--- config.mk ---
export PLATFORM = ihp-sg13g2
export DESIGN_NAME = conv_lbx_ctrl
export DESIGN_NICKNAME = d
export VERILOG_FILES = /design/src/rtl/conv_lbx_ctrl.sv
export SDC_FILE = /design/constraint.sdc
export NUM_CORES = 1
export LEC_CHECK = 0
export ABC_AREA = 1
export BUFFER_PORTS_ARGS = -buffer_cell sg13g2_buf_2
export CAP_MARGIN = 20
export CORE_UTILIZATION = 38
export CTS_CLUSTER_DIAMETER = 40
export DETAILED_ROUTE_END_ITERATION = 6
export HOLD_SLACK_MARGIN = 0.05
export PLACE_DENSITY = 0.72
export SYNTH_ARGS = -nofsm -noshare
export SYNTH_HDL_FRONTEND = slang
export SYNTH_SLANG_ARGS = --single-unit
--- constraint.sdc ---
create_clock -name clk -period 1.2 [get_ports clk]
set_input_delay 0.24 -clock clk [delete_from_list [all_inputs] [get_ports clk]]
set_output_delay 0.24 -clock clk [all_outputs]
set_load 0.005 [all_outputs]
--- src/rtl/conv_lbx_ctrl.sv ---
// Write/read sequencer for the 4-line conv line buffer: round-robin line writes, column pops, column handshake.
// Optional line-width checking is compiled in when CONV_LBX_CTRL_WIDTH_CHK_EN is defined.
package conv_pkg;
   typedef logic [7:0] pixel_t;
endpackage

module conv_lbx_ctrl #(
   parameter int W_MAX       = 4096,
   parameter int PRIME_LINES = 3
) (
   input  logic             clk,
   input  logic             rst,
   input  logic             in_vld_i,
   output logic             in_rdy_o,
   input  conv_pkg::pixel_t in_dat_i,
   input  logic             in_sof_i,
   input  logic             in_eol_i,
   output logic [3:0]       lbx_push_o,
   output logic [3:0]       lbx_pop_o,
   output conv_pkg::pixel_t lbx_dat_o,
   output logic             lbx_sof_o,
   output logic             lbx_eol_o,
   output logic [3:0]       lbx_sel_o,
   output logic             col_vld_o,
   input  logic             col_rdy_i,
   output logic             col_sof_o,
   output logic             col_eol_o,
   output logic             err_o
);

   localparam int            CW        = $clog2(W_MAX + 1);
   localparam logic [CW-1:0] W_MAX_C   = CW'(W_MAX);
   localparam logic [1:0]    PRIME_C   = 2'(PRIME_LINES);
   localparam logic [1:0]    ST_IDLE   = 2'd0;
   localparam logic [1:0]    ST_PRIME  = 2'd1;
   localparam logic [1:0]    ST_STREAM = 2'd2;

   logic [1:0]    state_q, state_d;
   logic [3:0]    wptr_q, wptr_d;
   logic [1:0]    fill_q, fill_d;
   logic [3:0]    filled_q, filled_d;
   logic [CW-1:0] cnt_q, cnt_d;
   logic          sof_pend_q, sof_pend_d;
   logic          col_vld_q, col_vld_d;
   logic          col_sof_q, col_sof_d;
   logic          col_eol_q, col_eol_d;

   logic          stall, acc, sof_acc, wr_en, emit;
   logic          wmax_hit, line_end;
   logic [3:0]    wr_line;
   logic [CW-1:0] cnt_inc;

   assign stall    = col_vld_q & ~col_rdy_i;
   assign in_rdy_o = ~rst & ~stall;
   assign acc      = in_vld_i & in_rdy_o;
   assign sof_acc  = acc & in_sof_i;
   // Outside a frame only a sof pixel is written; everything else is dropped.
   assign wr_en    = acc & ((state_q != ST_IDLE) | in_sof_i);
   assign emit     = acc & (state_q == ST_STREAM) & ~in_sof_i;
   assign wr_line  = sof_acc ? 4'b0001 : wptr_q;
   assign cnt_inc  = (in_sof_i ? '0 : cnt_q) + CW'(1);
   assign wmax_hit = (cnt_inc == W_MAX_C);
   assign line_end = wr_en & (in_eol_i | wmax_hit);

   assign lbx_push_o = wr_en ? wr_line : 4'b0000;
   assign lbx_pop_o  = emit ? (filled_q & ~wptr_q) : 4'b0000;
   assign lbx_dat_o  = wr_en ? in_dat_i : '0;
   assign lbx_sof_o  = wr_en & in_sof_i;
   assign lbx_eol_o  = wr_en & in_eol_i;
   assign lbx_sel_o  = wr_line;
   assign col_vld_o  = col_vld_q;
   assign col_sof_o  = col_sof_q;
   assign col_eol_o  = col_eol_q;

   always_comb begin
      // NOTE: every *_d gets its hold value first, so no path through this block can infer a latch.
      state_d    = state_q;
      wptr_d     = wptr_q;
      fill_d     = fill_q;
      filled_d   = filled_q;
      cnt_d      = cnt_q;
      sof_pend_d = sof_pend_q;
      col_vld_d  = col_vld_q;
      col_sof_d  = col_sof_q;
      col_eol_d  = col_eol_q;

      // A sof restarts the frame from any state; a sof+eol beat then completes line 1 below.
      if (sof_acc) begin
         state_d    = ST_PRIME;
         wptr_d     = 4'b0001;
         fill_d     = 2'd0;
         filled_d   = 4'b0000;
         sof_pend_d = 1'b1;
      end

      if (wr_en)
         cnt_d = line_end ? '0 : cnt_inc;

      if (line_end) begin
         filled_d = filled_d | wr_line;
         wptr_d   = {wr_line[2:0], wr_line[3]};
         if (fill_d != 2'd3)
            fill_d = fill_d + 2'd1;
         if (state_d == ST_PRIME && fill_d == PRIME_C)
            state_d = ST_STREAM;
      end

      if (emit)
         sof_pend_d = 1'b0;

      // A stalled column holds; otherwise the register follows this beat's emit.
      if (!stall) begin
         col_vld_d = emit;
         col_sof_d = emit & sof_pend_q;
         col_eol_d = emit & line_end;
      end
   end

   always_ff @(posedge clk) begin
      // NOTE: state registers use non-blocking assignments so every flop samples pre-edge values.
      if (rst) begin
         state_q    <= ST_IDLE;
         wptr_q     <= 4'b0001;
         fill_q     <= 2'd0;
         filled_q   <= 4'b0000;
         cnt_q      <= '0;
         sof_pend_q <= 1'b0;
         col_vld_q  <= 1'b0;
         col_sof_q  <= 1'b0;
         col_eol_q  <= 1'b0;
      end else begin
         state_q    <= state_d;
         wptr_q     <= wptr_d;
         fill_q     <= fill_d;
         filled_q   <= filled_d;
         cnt_q      <= cnt_d;
         sof_pend_q <= sof_pend_d;
         col_vld_q  <= col_vld_d;
         col_sof_q  <= col_sof_d;
         col_eol_q  <= col_eol_d;
      end
   end

`ifdef CONV_LBX_CTRL_WIDTH_CHK_EN
   logic [CW-1:0] width_q, width_d;
   logic          first_q, first_d;
   logic          err_q, err_d;

   // The first line of each frame sets the reference width; later lines compare against it.
   always_comb begin
      width_d = width_q;
      first_d = first_q;
      err_d   = err_q;
      if (sof_acc)
         first_d = 1'b1;
      if (line_end) begin
         if (first_d) begin
            width_d = cnt_inc;
            first_d = 1'b0;
         end else if (cnt_inc != width_q) begin
            err_d = 1'b1;
         end
      end
      if (wr_en & wmax_hit & ~in_eol_i)
         err_d = 1'b1;
   end

   always_ff @(posedge clk) begin
      if (rst) begin
         width_q <= '0;
         first_q <= 1'b0;
         err_q   <= 1'b0;
      end else begin
         width_q <= width_d;
         first_q <= first_d;
         err_q   <= err_d;
      end
   end

   assign err_o = err_q;
`else
   assign err_o = 1'b0;
`endif

endmodule
==> results of run 1 <==
## cell families after synthesis
group,count (synthesis),synth area share
flops,29,0.4526
buf+inv,35,0.1000
other cells,2,0.004624
simple gates,119,0.3226
compound gates,33,0.09708
xor+xnor,5,0.02312
## layer usage
layer   share of wire  up-vias  track usage
Metal1              -      988            -
Metal2           0.56      775       0.1538
Metal3           0.43       21      0.09268
Metal4          0.012        0            0
Metal5              0        -            0
## per-stage QoR
step / worst slack (ps) / hold WS [ps]
after floorplan: 29.12 / 279.3
after global placement: -101.1 / 294.3
after detailed placement: -118.8 / 297.2
after CTS: -142.4 / 257.9
after global routing: -250.0 / 266.4
final: -148.2 / 263.7
## worst paths after layout
path,end,slack (ps),cells after the start,startpoint
worst max register to register,cnt_q[0],-20,12,col_vld_o
worst min-delay path,cnt_q[12],260,4,in_eol_i
worst max-delay path,lbx_push_o[3],-150,10,col_vld_o
worst min register to register,filled_q[1],300,2,filled_q[1]
## synthesized netlist by cell type, drive strengths merged
library cell  count
a21oi            26
a22oi             3
and3              4
buf               9
dfrbpq           29
inv              26
nand2            58
nand2b            1
nand3             7
nand4             4
nor2             23
nor2b            13
nor3              9
o21ai             4
tiehi             1
tielo             1
xnor2             5
## area by class of cell
class | count | area [um^2]
Timing Repair Buffer | 111 | 1005
Clock inverter | 3 | 16.33
Sequential cell | 29 | 1424
Clock buffer | 9 | 130.6
Tie cell | 30 | 217.7
Multi-Input combinational cell | 157 | 1600
Inverter | 26 | 197.8
Fill cell | 446 | 3253
## what timing repair did
action	4_1_cts	5_1_grt
setup endpoints to repair	22	49
resized for setup	15	61
setup buffers	21	10
pin swaps	4	14
## tightest hold or removal path, cell delays in order
cell,delay (ps)
buf_2,60
nor3_2,40
a22oi_1,60
nor2_1,40
## state kept, by name (all words and copies together) (netlist names)
| register | count |
|---|---|
| col_vld_o | 1 |
| filled_q | 4 |
| cnt_q | 13 |
| fill_q | 2 |
| state_q | 2 |
| wptr_q | 4 |
| col_sof_o | 1 |
| col_eol_o | 1 |
| sof_pend_q | 1 |
## power by group through the flow
stage / combinational, W / clock [W] / sequential [W]
6_report: 0.000162 / 0.000521 / 0.00132
3_3_place_gp: 0.000120 / 0 / 0.00133
5_1_grt: 0.000178 / 0.000584 / 0.00132
2_1_floorplan: 0.0000741 / 0 / 0.00133
4_1_cts: 0.000136 / 0.000539 / 0.00132
3_5_place_dp: 0.000121 / 0 / 0.00133
==> out/metrics.yaml, run 1 <==
path_cells: "nand2_2 > inv_2 > nor2_2 > nand2_2 > inv_2 > o21ai_1 > buf_2 > buf_1 > nor2b_1 > buf_2"
power_density_nw_per_um2: 435.8
slew_violations: 0
netlist.area_leader.share: 0.4526
htreeDepth: 3
clockBufferDepth: 2
hold_viol_final: 0
critPathLaunchType: "flop"
place_area_um2: 3939
rows: 23
grt_pass1_vias: 1801
crit_slowest_cell: "dfrbpq_2"
critical-path-top-delay-family: "buffers and inverters"
grt_max_degree: 9
die_height_um: 125.9
fmax_mhz: 741.7
design_area_um2: 4592
status: "finished with violations"
first_pass_iters: 4
cts.clk_slew.worst_paths_ps: 30
cp_slowest_stage_delay_ps: 190
first_iter_violations: 60
core_region_area_um2: 7845
antenna_found_initial: 0
p_int_w: 0.001670
fin_util: 0.5853
tightest_slew_ps: 205.7
grt_pass1_wl_um: 10380
swShare: 0.1654
p_sw_w: 0.0003310
ant_nets: 0
vias: 1784
finalSetupTns_ps: -2676
pin_count: 41
ys_ff_latch: 29
fin_skew_ps: 9.476
dp_cells: 329
drt_wl_total_um: 6710
crit_buf_inv: 5
die-area_um2: 15850
synthDistinctLibCells: 28
gp_congestion: 0.4830
clock_latency_ps: 230
cts_buffers: 9
root_buffer: "buf_4"
dp_hpwl_um: 4872
required_ps: 960
violations: "setup timing"
initial_utilization: 0.4001
wire_per_inst_um: 18.38
path_class: "flop to primary output"
ir_drop_mv: 4.898
cts_sinks: 29
hp-class: "input port to flop"
seq_area_frac_synth: 0.4526
worstPathMaxFanout: 4
n_antenna_cell: 0
p_total_w: 0.002001
crit_arrival_ps: 1110
rsz0062_at_grt: "true"
synth_top_area_cell: "dfrbpq_1"
synthTopCellsByArea: "dfrbpq_1 (45%), nand2_1 (12%), a21oi_1 (7.5%)"
p_seq_frac: 0.659
taps: 0
overflow: 0
cts_tree: "built"
area_growth_pct: 46.30
layout_common_cells: "buf_2 (57), buf_1 (47), nand2_1 (35), tiehi (29), dfrbpq_1 (27)"
fin_cells: 365
nets: 378
drc_errors: 0
worstSetupEndpointType: "primary output"
clockPowerShare: 0.260
dr_wl_metal3_um: 2886
min_period_over_period: 1.124
min_period_ps: 1348
io_buffers: 39
finalSetupViolations: 24
final_common_cell: "buf_2"
synthCells: 223
avgSynthCellArea_um2: 14.08
wl_metal2_um: 3741
fin_ws_ps: -148.2
max_cap_viol_count: 0
mappedNetlistArea_um2: 3139
slew_headroom: 0.9179
yosysWarnings: 1
drv_fanout: 0
die_w_um: 125.9
dr_wl_metal4_um: 83
hold_buffers: 0
grtUsageTotal: 0.05975
vias_per_cell: 4.888
power_frac_comb: 0.081
leakagePower_nw: 225.7
final_layout_size_suffix_gt1_frac: 0.3973
(Power assumes the default switching activity.)
==> run 2, diff against run 1 <==
Settings changed: CELL_PAD_IN_SITES_DETAIL_PLACEMENT set to 1, CELL_PAD_IN_SITES_GLOBAL_PLACEMENT set to 1, PLACE_DENSITY 0.72 to 0.87.
==> out/metrics.yaml, run 2 (synthesis gave the netlist of run 1 again) <==
rows: 23
io_buffers: 39
cts_sinks: 29
antenna_found_initial: 0
post-place-ws_ps: -150.6
slew_violations: 0
layout_common_cells: "buf_1 (62), buf_2 (53), nand2_2 (30), tiehi (29), nand2_1 (28)"
gp_congestion: 0.5024
n_fill_cell: 568
hp-class: "input port to flop"
htreeDepth: 3
status: "finished with violations"
dp_hpwl_um: 5669
fin_ws_ps: -208.6
ir_drop_mv: 3.412
pin_count: 41
max_flop_register: "cnt_q"
critical-path-top-delay-family: "simple AND/OR/NAND/NOR gates"
crit_slowest_cell: "dfrbpq_2"
cts_tree: "built"
path_cells: "nand2_2 > inv_2 > nor2_2 > nand2_2 > inv_2 > nand4_1 > inv_2 > and3_1 > buf_2"
first_pass_iters: 4
tightest_slew_ps: 233.5
die_height_um: 125.9
rsz0062_at_grt: "true"
n_antenna_cell: 0
vias: 2119
grt_pass1_wl_um: 13920
crit_buf_inv: 4
fin_skew_ps: 7.458
largest_reg_flops: 13
hold_buffers: 0
clock_latency_ps: 220
min_period_ps: 1409
grtUsageTotal: 0.08127
overflow: 0
nets: 394
ant_nets: 0
min_period_over_period: 1.174
drt_wl_total_um: 10640
drc_errors: 0
die_w_um: 125.9
cp_slowest_stage_delay_ps: 190
critPathLaunchType: "flop"
cts.clk_slew.worst_paths_ps: 40
crit_arrival_ps: 1170
violations: "setup timing"
vias_per_cell: 5.562
taps: 0
fin_hold_ws_ps: 294.5
initial_utilization: 0.4001
grt_pass1_vias: 2124
die-area_um2: 15850
required_ps: 960
worstPathMaxFanout: 5
crit_top_cell: "inv_2"
max_cap_viol_count: 0
core_region_area_um2: 7845
grt_max_degree: 9
root_buffer: "buf_4"
final_common_cell: "buf_1"
fmax_mhz: 709.9
largest_registers: "cnt_q: 13 flops, filled_q: 4 flops, wptr_q: 4 flops"
cts_buffers: 9
clockBufferDepth: 2
finalSetupViolations: 46
path_class: "flop to primary output"
first_iter_violations: 173
slew_headroom: 0.9069
power_density_nw_per_um2: 422.7
wire_per_inst_um: 27.93
drv_fanout: 0
final_layout_size_suffix_gt1_frac: 0.4121
worstSetupEndpointType: "primary output"
leakagePower_nw: 169.9
area_growth_pct: 54.62
finalSetupTns_ps: -5130
hold_viol_final: 0
==> run 2: cell types whose count changed in the layout (fill, tap and decap cells not counted), sizes merged <==
| cell | before | now |
|---|---|---|
| buf | 120 | 136 |
==> run 2: repair_timing <==
item,4_1_cts,5_1_grt
setup buffers,34,19
pin swaps,7,21
endpoints found under the setup margin,35,51
gates resized for setup,22,71
==> run 2: through the flow <==
| stage | cells | power [W] | cell area [um^2] | util |
|---|---|---|---|---|
| finish | 381 | 0.002052 | 4854 | 0.6186 |
| global route | 381 | 0.002129 | 4854 | 0.6186 |
| CTS | 377 | 0.002004 | 4487 | 0.5719 |
| detailed placement | 332 | 0.001461 | 4010 | 0.5111 |
| global placement | 332 | 0.001458 | 4010 | 0.5111 |
| floorplan | 251 | 0.001404 | 3342 | - |
==> run 2: worst reg2reg max path: stages, from the launching register on <==
cell and delay, ps:
dfrbpq_2 190, nand2_2 40, inv_2 40, nor2_2 70, nand2_2 90, inv_2 50, o21ai_1 50, buf_2 100
buf_8 90, buf_8 70, nor2_2 100, buf_8 120, o21ai_1 60, a21oi_1 100
==> run 2: power by group <==
group	total, W	internal, W	switching (W)
Combinational	0.000191	0.0000873	0.000104
Sequential	0.00132	0.00131	0.00000443
Clock	0.000542	0.000282	0.000260
==> run 2: path summary, 6_finish.rpt <==
path	from	end	slack [ps]	cells past startpoint
setup reg to reg	col_vld_o	cnt_q[0]	-110	13
hold / removal	in_eol_i	cnt_q[12]	290	4
setup / recovery	col_vld_o	lbx_pop_o[0]	-210	9
hold reg to reg	cnt_q[10]	cnt_q[10]	320	2
==> run 2: cell type report <==
type                       count  area, um^2  area share
clock inverter                 3       16.33    0.003364
tie                           30       217.7     0.04486
multi-input combinational    157        1642      0.3383
clock buffer                   9       130.6     0.02692
timing repair buffer         127        1227      0.2527
inverter                      26       194.1     0.04000
sequential                    29        1426      0.2938
==> run 2: per-layer routing <==
layer / vias to the layer above / wire [um] / global-route usage / part of all wire
Metal5: - / 44 / 0 / 0.0041
Metal4: 4 / 828 / 0.009913 / 0.078
Metal3: 92 / 3852 / 0.1065 / 0.36
Metal1: 1019 / - / - / -
Metal2: 1004 / 5915 / 0.2253 / 0.56
==> run 3, diff against run 2 <==
Settings changed: ABC_AREA 1 to not set, SLEW_MARGIN set to 20.
==> out/metrics.yaml, run 3 <==
grtUsagemetal2: 0.2213
path_class: "flop to flop"
avgSynthCellArea_um2: 14.74
first_iter_violations: 133
overflow: 0
ant_nets: 0
grtUsagemetal3: 0.09881
yosysWarnings: 1
area_growth_pct: 46.89
synthCells: 206
dp_hpwl_um: 5968
finalSetupTns_ps: -1070
ys_ff_latch: 29
cts_tree: "built"
violations: "setup timing"
drv_fanout: 0
die_height_um: 124.4
critPathLaunchType: "flop"
root_buffer: "buf_4"
largest_registers: "cnt_q: 13 flops, filled_q: 4 flops, wptr_q: 4 flops"
core_region_area_um2: 7720
nets: 376
grt_pass1_vias: 1971
slew_violations: 0
max_cap_viol_count: 0
wire_per_inst_um: 26.80
worstSetupEndpointType: "flop"
grt_pass1_wl_um: 13280
fin_util: 0.5779
fin_hold_ws_ps: 297.3
final_layout_size_suffix_gt1_frac: 0.2700
netlist.area_leader.share: 0.4678
taps: 0
yosysMostFrequentCell: "dfrbpq_1"
n_fill_cell: 587
min_period_ps: 1297
rsz0062_at_grt: "true"
p_total_w: 0.002046
die_w_um: 124.4
clockBufferDepth: 2
vias_per_cell: 5.873
min_period_over_period: 1.081
drt_wl_total_um: 9729
drc_errors: 0
n_antenna_cell: 0
grtUsageTotal: 0.07723
first_pass_iters: 5
hp-start: "filled_q[1]"
io_buffers: 39
fin_skew_ps: 7.539
cts_sinks: 29
grt.busiest_layer: "Metal2"
mappedNetlistArea_um2: 3037
seq_area_frac_synth: 0.4678
crit_arrival_ps: 1390
synth_top_area_cell: "dfrbpq_1"
antenna_found_initial: 0
synthTopCellsByArea: "dfrbpq_1 (47%), a21oi_1 (5.4%), nand2_1 (5.3%)"
htreeDepth: 3
synthDistinctLibCells: 32
largest_reg_flops: 13
final_common_cell: "buf_1"
grt_max_degree: 9
max_flop_register: "cnt_q"
ir_drop_mv: 3.569
pin_count: 41
gp_congestion: 0.4566
finalSetupViolations: 22
cts_buffers: 9
vias: 2132
fmax_mhz: 771.2
clock_latency_ps: 220
power_density_nw_per_um2: 458.5
place_area_um2: 3870
worstReg2RegStart: "col_vld_o"
status: "finished with violations"
layout_common_cells: "buf_1 (65), buf_2 (57), tiehi (29), dfrbpq_1 (24), nand2_1 (21)"
design_area_um2: 4462
fin_ws_ps: -96.62
rows: 23
slew_headroom: 0.9271
worstPathMaxFanout: 3
hp-class: "flop to flop"
cp-startpoint: "col_vld_o"
initial_utilization: 0.3934
leakagePower_nw: 180.6
hold_viol_final: 0
die-area_um2: 15480
required_ps: 1300
netlist_top_cells_count: "dfrbpq_1 (29), nand2_1 (22), a21oi_1 (18)"
cts.clk_slew.worst_paths_ps: 40
tightest_slew_ps: 182.9
synth_ff_type: "dfrbpq_1"
metal4_usage: 0.005793
## run 3: changes by cell type in the layout (fill, tap and decap cells not counted), sizes merged, moves of 5 or more
cell   before  now
xnor2       5    0
a21oi      26   19
and2        0   16
nor2       23   14
inv        29   13
o21ai       4   16
nand2      58   23
## run 3: area by class of cell
| type | instances | area [um^2] | area share |
|---|---|---|---|
| tie cells | 30 | 217.7 | 0.04880 |
| inverters | 10 | 56.25 | 0.01261 |
| multi-input cells | 154 | 1508 | 0.3379 |
| flip-flops and latches | 29 | 1430 | 0.3205 |
| clock buffers | 9 | 130.6 | 0.02928 |
| repair buffers | 128 | 1103 | 0.2473 |
| clock inverters | 3 | 16.33 | 0.003660 |
## run 3: through the flow
| step | cells | worst slack (ps) |
|---|---|---|
| after floorplan | 234 | 23.51 |
| after global placement | 311 | -15.00 |
| after detailed placement | 311 | -61.86 |
| after CTS | 341 | -40.91 |
| after global routing | 363 | -193.2 |
| final | 363 | -96.62 |
## run 3: logic make-up (layout without fill, tap and decap cells)
family,count (synthesis),in the layout,synth area share
flip-flops,29,29,0.4678
AO/OA/AOI/OAI,45,45,0.1451
AND/OR/NAND/NOR,108,108,0.3208
buffers and inverters,21,150,0.05556
other,2,30,0.004779
multiplexers,1,1,0.005974
## run 3: layer usage
layer	part of all wire	wire (um)
Metal5	0	0
Metal3	0.36	3455
Metal2	0.59	5731
Metal4	0.056	542
## run 3: report_power, final
group	internal, W	total, W	switching, W
Combinational	0.0000786	0.000181	0.000103
Clock	0.000281	0.000542	0.000260
Sequential	0.00132	0.00132	0.00000573
## run 3: final timing paths
path            endpoint  slack, ps  depth (start not counted)
min          filled_q[1]        300                          2
max            col_vld_o       -100                         12
min reg2reg  filled_q[1]        300                          2
max reg2reg    col_vld_o       -100                         12
## run 3: repair_timing
action	4_1_cts	5_1_grt
pin swaps	6	23
gates cloned	0	0
hold buffers	0	0
setup buffers	18	24
resized for setup	11	22
setup endpoints to repair	23	38
endpoints found under the hold margin	0	0
## run 3: critical path: stages, from the launching register on
cell	delay, ps
dfrbpq_2	200
nor2b_1	100
nor2_2	70
nand3_1	140
buf_1	120
buf_1	80
buf_1	70
buf_1	70
buf_1	60
buf_1	70
buf_1	70
buf_1	70
a21oi_1	70
